File: src/rtl/fetch_queue_if.sv
// Fetch-to-decode queue bus: fetch slot in, redirect from execute, head entry out to decode.
// The master side is the pipeline environment; the queue itself sits on the slave side.
interface fetch_queue_if #(
   parameter int XLEN = 32
);
   logic            inst_v_i;
   logic [XLEN-1:0] pc_i;
   logic [XLEN-1:0] inst_i;
   logic            pc_v_x;
   logic            stall_f;
   logic            inst_v_d;
   logic            ready_d;
   logic [XLEN-1:0] pc_d;
   logic [XLEN-1:0] inst_d;
   logic            misalign_d;

   modport master (
      output inst_v_i, pc_i, inst_i, pc_v_x, ready_d,
      input  stall_f, inst_v_d, pc_d, inst_d, misalign_d
   );

   modport slave (
      input  inst_v_i, pc_i, inst_i, pc_v_x, ready_d,
      output stall_f, inst_v_d, pc_d, inst_d, misalign_d
   );
endinterface

File: src/rtl/fetch_queue.sv
// Instruction queue between fetch and decode: DEPTH-entry FIFO of {pc, inst, misalign}
// with a redirect flush, an almost-full stall to fetch and a sticky overflow flag.
module fetch_queue #(
   parameter int DEPTH = 4,
   parameter int XLEN  = 32
) (
   input  logic          clk,
   input  logic          reset_n,
   fetch_queue_if.slave  fq,
   output logic          overflow
);
   localparam int AW = $clog2(DEPTH);
   localparam logic [AW:0] FULL_CNT  = (AW+1)'(DEPTH);
   localparam logic [AW:0] STALL_CNT = (AW+1)'(DEPTH - 1);

   logic [AW-1:0]   wr_ptr;
   logic [AW-1:0]   rd_ptr;
   logic [AW:0]     count;
   logic [XLEN-1:0] pc_mem   [DEPTH];
   logic [XLEN-1:0] inst_mem [DEPTH];
   logic [DEPTH-1:0] mis_mem;

   logic full;
   logic push;
   logic pop;
   logic drop;

   assign full = (count == FULL_CNT);
   assign pop  = fq.inst_v_d & fq.ready_d & ~fq.pc_v_x;
   // A full queue still accepts a word when the head leaves in the same cycle.
   assign push = fq.inst_v_i & ~fq.pc_v_x & (~full | pop);
   assign drop = fq.inst_v_i & ~fq.pc_v_x & full & ~pop;

   always_ff @(posedge clk or negedge reset_n) begin
      if (!reset_n) begin
         wr_ptr   <= '0;
         rd_ptr   <= '0;
         count    <= '0;
         overflow <= 1'b0;
      end else begin
         if (drop)
            overflow <= 1'b1;
         if (fq.pc_v_x) begin
            wr_ptr <= '0;
            rd_ptr <= '0;
            count  <= '0;
         end else begin
            if (push)
               wr_ptr <= wr_ptr + 1'b1;
            if (pop)
               rd_ptr <= rd_ptr + 1'b1;
            if (push && !pop)
               count <= count + 1'b1;
            else if (pop && !push)
               count <= count - 1'b1;
         end
      end
   end

   always_ff @(posedge clk or negedge reset_n) begin
      if (!reset_n) begin
         for (int i = 0; i < DEPTH; i++) begin
            pc_mem[i]   <= '0;
            inst_mem[i] <= '0;
         end
         mis_mem <= '0;
      end else if (push) begin
         pc_mem[wr_ptr]   <= fq.pc_i;
         inst_mem[wr_ptr] <= fq.inst_i;
         mis_mem[wr_ptr]  <= (fq.pc_i[1:0] != 2'b00);
      end
   end

   // Head and stall are pure functions of registered state; nothing from inputs leaks through.
   assign fq.inst_v_d   = (count != '0);
   assign fq.pc_d       = pc_mem[rd_ptr];
   assign fq.inst_d     = inst_mem[rd_ptr];
   assign fq.misalign_d = mis_mem[rd_ptr];
   assign fq.stall_f    = (count >= STALL_CNT);
endmodule

File: src/flat_wrapper.sv
// flat-port wrapper written by rule: the top's interface ports become plain ports
module fetch_queue_flat 
#(
   parameter int DEPTH = 4,
   parameter int XLEN  = 32
)
  (clk, reset_n, overflow, fq_inst_v_i, fq_pc_i, fq_inst_i, fq_pc_v_x, fq_ready_d, fq_stall_f, fq_inst_v_d, fq_pc_d, fq_inst_d, fq_misalign_d);
  fetch_queue_if #(.XLEN(XLEN)) fq_i ();
  input  logic clk;
  input  logic reset_n;
  output logic overflow;
  input wire logic [$bits(fq_i.inst_v_i)-1:0] fq_inst_v_i;
  input wire logic [$bits(fq_i.pc_i)-1:0] fq_pc_i;
  input wire logic [$bits(fq_i.inst_i)-1:0] fq_inst_i;
  input wire logic [$bits(fq_i.pc_v_x)-1:0] fq_pc_v_x;
  input wire logic [$bits(fq_i.ready_d)-1:0] fq_ready_d;
  output wire logic [$bits(fq_i.stall_f)-1:0] fq_stall_f;
  output wire logic [$bits(fq_i.inst_v_d)-1:0] fq_inst_v_d;
  output wire logic [$bits(fq_i.pc_d)-1:0] fq_pc_d;
  output wire logic [$bits(fq_i.inst_d)-1:0] fq_inst_d;
  output wire logic [$bits(fq_i.misalign_d)-1:0] fq_misalign_d;
  assign fq_i.inst_v_i = fq_inst_v_i;
  assign fq_i.pc_i = fq_pc_i;
  assign fq_i.inst_i = fq_inst_i;
  assign fq_i.pc_v_x = fq_pc_v_x;
  assign fq_i.ready_d = fq_ready_d;
  assign fq_stall_f = fq_i.stall_f;
  assign fq_inst_v_d = fq_i.inst_v_d;
  assign fq_pc_d = fq_i.pc_d;
  assign fq_inst_d = fq_i.inst_d;
  assign fq_misalign_d = fq_i.misalign_d;
  fetch_queue #(.DEPTH(DEPTH), .XLEN(XLEN)) u_core (.clk(clk), .reset_n(reset_n), .fq(fq_i), .overflow(overflow));
endmodule
File: config.mk
export PLATFORM = ihp-sg13g2
export DESIGN_NAME = fetch_queue_flat
export DESIGN_NICKNAME = d
export VERILOG_FILES = /design/src/rtl/fetch_queue_if.sv /design/src/rtl/fetch_queue.sv /design/src/flat_wrapper.sv
export SDC_FILE = /design/constraint.sdc
export NUM_CORES = 1
export LEC_CHECK = 0
export BUFFER_PORTS_ARGS = -buffer_cell sg13g2_buf_4
export CAP_MARGIN = 25
export CORE_MARGIN = 20
export CORE_UTILIZATION = 50
export CTS_CLUSTER_DIAMETER = 100
export DETAILED_ROUTE_END_ITERATION = 6
export PLACE_DENSITY = 0.72
export SYNTH_ARGS = -nofsm -noshare
export SYNTH_HDL_FRONTEND = slang
export SYNTH_SLANG_ARGS = --single-unit
export TNS_END_PERCENT = 5
File: constraint.sdc
create_clock -name clk -period 2.6 [get_ports clk]
set_input_delay 0.26 -clock clk [delete_from_list [all_inputs] [get_ports clk]]
set_output_delay 0.26 -clock clk [all_outputs]
set_load 0.1 [all_outputs]
# Yosys cells after proc, flatten, opt, wreduce, memory -nomap -nowiden
# Cells that the tools add are included.
# totals
latch_bits	0
input_bits	69
n_memories	0
ff_bits	268
output_inout_bits	68
wordCells	70
mem_bits_ro	0
ram_bits	0
# classes
magnitude_cmp	7
shift	0
n_div	0
bitwise_logic	12
n_mul	0
n_eq_ne	1
add_sub_neg	4
n_mux	22
reduce_logical	11
# ops
op	count
128-bit bitwise mux	2
32-bit two-way mux	5
32-bit binary-select mux with 2-bit select	2
32-bit demux with 2-bit select	1
3-bit two-way mux	3
2-bit two-way mux	4
1-bit AND	6
3-bit >= comparator, second input constant	2
2-bit by 3-bit < comparator with 1-bit output, second input constant	2
2-bit NOT with 3-bit output	2
2-bit nonzero test	3
3-bit nonzero test	2
2-bit by 1-bit adder with 2-bit output, second input constant	2
4-bit bitwise mux	1
1-bit logical AND	4
3-bit by 1-bit adder with 3-bit output, second input constant	1
3-bit equality test, second input constant	1
3-bit by 2-bit >= comparator with 1-bit output, second input constant	1
3-bit by 1-bit < comparator with 1-bit output, second input constant	1
1-bit NOT	3
3-bit by 1-bit subtractor with 3-bit output, second input constant	1
1-bit binary-select mux with 2-bit select	1
1-bit demux with 2-bit select	1
2-bit by 1-bit >= comparator with 1-bit output, second input constant	1
other kinds (3)	5

# Logic depth before layout (Yosys ltp)
# depth
depth_word	10
mapped_depth	8
ltp_nobuf	4

# Least setup slack after synthesis
# Ideal clock, no wire load.
# synth_timing
path_type	reg-to-output
start	register u_core.rd_ptr[0]
end	output port fq_inst_d[14]
path_buffers	3
path_slack_ns	1.152
path_stages_with_launch	5
arrival_time_ns	1.188
required_time_ns	2.340
path_cell_list	dfrbpq_1 > buf_1 > buf_2 > buf_2 > mux4_1
# synth_between
elab_chain_cells	4
# synth_rtl
element	line_no	rtl
from (decl)	fetch_queue.sv:17	logic [AW-1:0] rd_ptr;
from (signal assigned)	fetch_queue.sv:51	rd_ptr <= rd_ptr + 1'b1;
2-bit NOT with 3-bit output (implied by the code)	fetch_queue.sv:77	assign fq.inst_d = inst_mem[rd_ptr];
32-bit binary-select mux with 2-bit select	fetch_queue.sv:77	
32-bit two-way mux (implied by the code) (2 in series)	fetch_queue.sv:77	
to (decl)	flat_wrapper.sv:20	output wire logic [$bits(fq_i.inst_d)-1:0] fq_inst_d;
# Every way passes these cells. The select of a mux whose other input is x is not followed.

# Worst setup path after layout
# Ends and elaborated chain as after synthesis.

==> impl_metrics.csv <==
group,metric,value,unit
route,drcViolationCount,0,
clock_tree,cts_setup_buffers,0,
place,io_buffers,136,
route,wirelength_metal2,20200,um
logic_synthesis,ys_top_cells_by_count,"268 x dfrbpq_1, 264 x mux2_1, 65 x mux4_1",
critical_path,end_kind,"primary output",
logic_synthesis,ys_seq_elements,268,
hold_path,min_delay_worst_endpoint,"u_core.rd_ptr[1]",
logic_synthesis,syn_area_per_cell,31.5,um^2
sta,worst_pin_slew,0.442,ns
global_route,grt_pass1_wl,58300,um
logic_synthesis,ys_warn_count,1,
global_route,grt_max_degree,9,
route,avgViaCountPerCell,6.98,
finish,utilization,60.5,%
global_route,grt_usage,8.06,%
hold_path,hold_depth,2,
finish,nets,1000,
run_status,status,"complete, no violations",
sta,skew,0.00854,ns
logic_synthesis,synthMostInstantiatedCell,"dfrbpq_1",
logic_synthesis,syn_area,21800,um^2
route,firstDrtPassIters,4,
die,die_h,249,um
die,dieArea,61900,um^2
global_route,grt-ovfl-total,0,
sta,final-max-slew-violation-count,0,
clock_tree,cts_resized,0,
clock_tree,clk_pin_slew,0.03,ns
route,num_vias,6530,
die,start_util,51.2,%
logic_synthesis,synth_cell_types,29,
sta,min_period,1.89,ns
route,routedWlPerCell,40.1,um
finish,num_antenna_cells,0,
die,ios,137,
die,core-area,42500,um^2
sta,setup_viol,0,
clock_tree,clockBufferDepth,3,
route,wl_metal4,156,um
logic_synthesis,syn_inst,691,
logic_synthesis,seq_area_frac_synth,60.3,%
clock_tree,clock_latency,0.30,ns
sta,drv_fanout,0,
die,rows,54,
logic_synthesis,syn-num-nets,760,
pwr,ir_worst_vdd,5.30,mV
logic_synthesis,synth_ff_type,"dfrbpq_1",
place,dp_hpwl,28600,um
critical_path,r2r_cells,6,
clock_tree,numCtsBuffers,43,
sta,slew_headroom,82.4,%
clock_tree,cts-root-buf,"buf_8",
clock_tree,ctsHoldBuffers,0,
pwr,p_leak,1290,nW
job,drv_cap,0,
critical_path,required,2.34,ns
hold_path,hold_class,"in -> reg",
critical_path,start_kind,"register",
critical_path,r2r-start,"u_core.count[1]",
route,wl,37500,um
clock_tree,cts.sinks,268,
clock_tree,cts_htree_levels,3,
place,place_congestion,0.525,
critical_path,r2r_setup_slack,0.83,ns
critical_path,path_max_fanout,7,
die,die_w,249,um
route,drt_iter0_drc,235,
clock_tree,cts_tree,"built",
critical_path,path_class,"reg -> out",
finish,layout-drive-gt1-share,22.5,%
global_route,antenna_found_initial,0,
sta,hold_slack,0.116,ns
route,ant_nets,0,
die,nWellTaps,0,
global_route,grt_pass1_vias,7620,
finish,syn2layout_area_growth,18.0,%
logic_synthesis,yosys-top-cells-area,"dfrbpq_1 60%, mux2_1 22%, mux4_1 11%",
logic_synthesis,netlist.top_cell.by_area,"dfrbpq_1",
critical_path,cp.arrival,1.63,ns
pwr,powerDensity,560,nW/um^2
hold_path,hp-start,"fq_pc_v_x",
sta,fmax,530,MHz
sta,timing_hold_violations_final,0,
route,wl_metal3,17100,um
sta,setup_tns,0,ns
sta,finalCritPeriodShare,72.6,%
critical_path,r2r_end,"u_core.pc_mem[75]",
sta,rsz0062_at_grt,"false",
logic_synthesis,synth_top_area_share,60.3,%
-- layout by cell type (no fill, tap or decap), types with 2 or more instances in the layout --
cell	count
nor2_1	4
buf_8	10
buf_4	140
mux4_1	65
nor2b_1	6
a21oi_1	2
buf_1	92
dfrbpq_1	268
inv_1	2
buf_16	40
o21ai_1	3
nand2b_1	2
mux2_1	264
nand3_1	4
a21o_1	2
xor2_1	2
buf_2	17
-- final cells by class --
type                    instances  area, um^2
clock buffers                  49        2030
inverters                       2        10.9
clock inverters                 1        10.9
multi-input cells             366        7650
repair buffers                250        2880
fillers                      1880       16800
flip-flops and latches        268       13100
-- worst max path at each step --
stage | start | endpoint | slack [ns] | cells past startpoint
after global placement | fq_pc_v_x | u_core.pc_mem[75] | 0.84 | 7
after CTS | u_core.rd_ptr[0] | fq_inst_d[11] | 0.66 | 4
after floorplan | u_core.rd_ptr[0] | fq_inst_d[14] | 1.15 | 4
after detailed placement | fq_pc_v_x | u_core.pc_mem[79] | 0.77 | 7
after global routing | u_core.rd_ptr[0] | fq_inst_d[14] | 0.60 | 4
final | u_core.rd_ptr[0] | fq_inst_d[14] | 0.71 | 4
-- logic make-up (layout without fill, tap and decap cells) --
logic type      after synthesis  after routing  share of synthesized area [%]
flops                       268            268                           60.3
xor+xnor                      2              2                          0.133
mux                         329            329                           33.4
buf+inv                      57            302                           4.58
compound gates                9              9                          0.458
simple gates                 26             26                           1.17
-- registers in the layout, indices dropped and copies added (netlist names) --
register / cells
u_core.mis_mem: 4
u_core.overflow: 1
u_core.pc_mem: 128
u_core.inst_mem: 128
u_core.rd_ptr: 2
u_core.wr_ptr: 2
u_core.count: 3
-- worst max-delay path, cell delays in order, from the launching register on --
cell	delay, ns
dfrbpq_1	0.34
buf_2	0.23
buf_1	0.29
mux4_1	0.32
buf_4	0.15
-- where the power goes --
group | internal, mW | switching, mW
combinational | 1.30 | 1.64
clock | 2.48 | 1.21
sequential | 7.30 | 0.458
total | 11.1 | 3.32
-- per-stage QoR --
| step | cells | setup slack [ns] | total power, mW | cell area (um^2) |
|---|---|---|---|---|
| final | 936 | 0.712 | 14.4 | 25700 |
| after detailed placement | 886 | 0.767 | 10.8 | 23700 |
| after floorplan | 691 | 1.15 | 9.91 | 21800 |
| after global placement | 886 | 0.844 | 10.6 | 23700 |
| after global routing | 936 | 0.599 | 14.8 | 25700 |
| after CTS | 936 | 0.657 | 14.5 | 25700 |
-- routing by layer --
| layer | part of all wire, % | up-vias | global-route usage (%) |
|---|---|---|---|
| Metal2 | 54 | 3142 | 19.7 |
| Metal1 | - | 3360 | - |
| Metal5 | 0 | - | 0 |
| Metal3 | 46 | 28 | 13.2 |
| Metal4 | 0.42 | 0 | 0.0355 |
No activity file was read; power rests on OpenSTA's default activity.
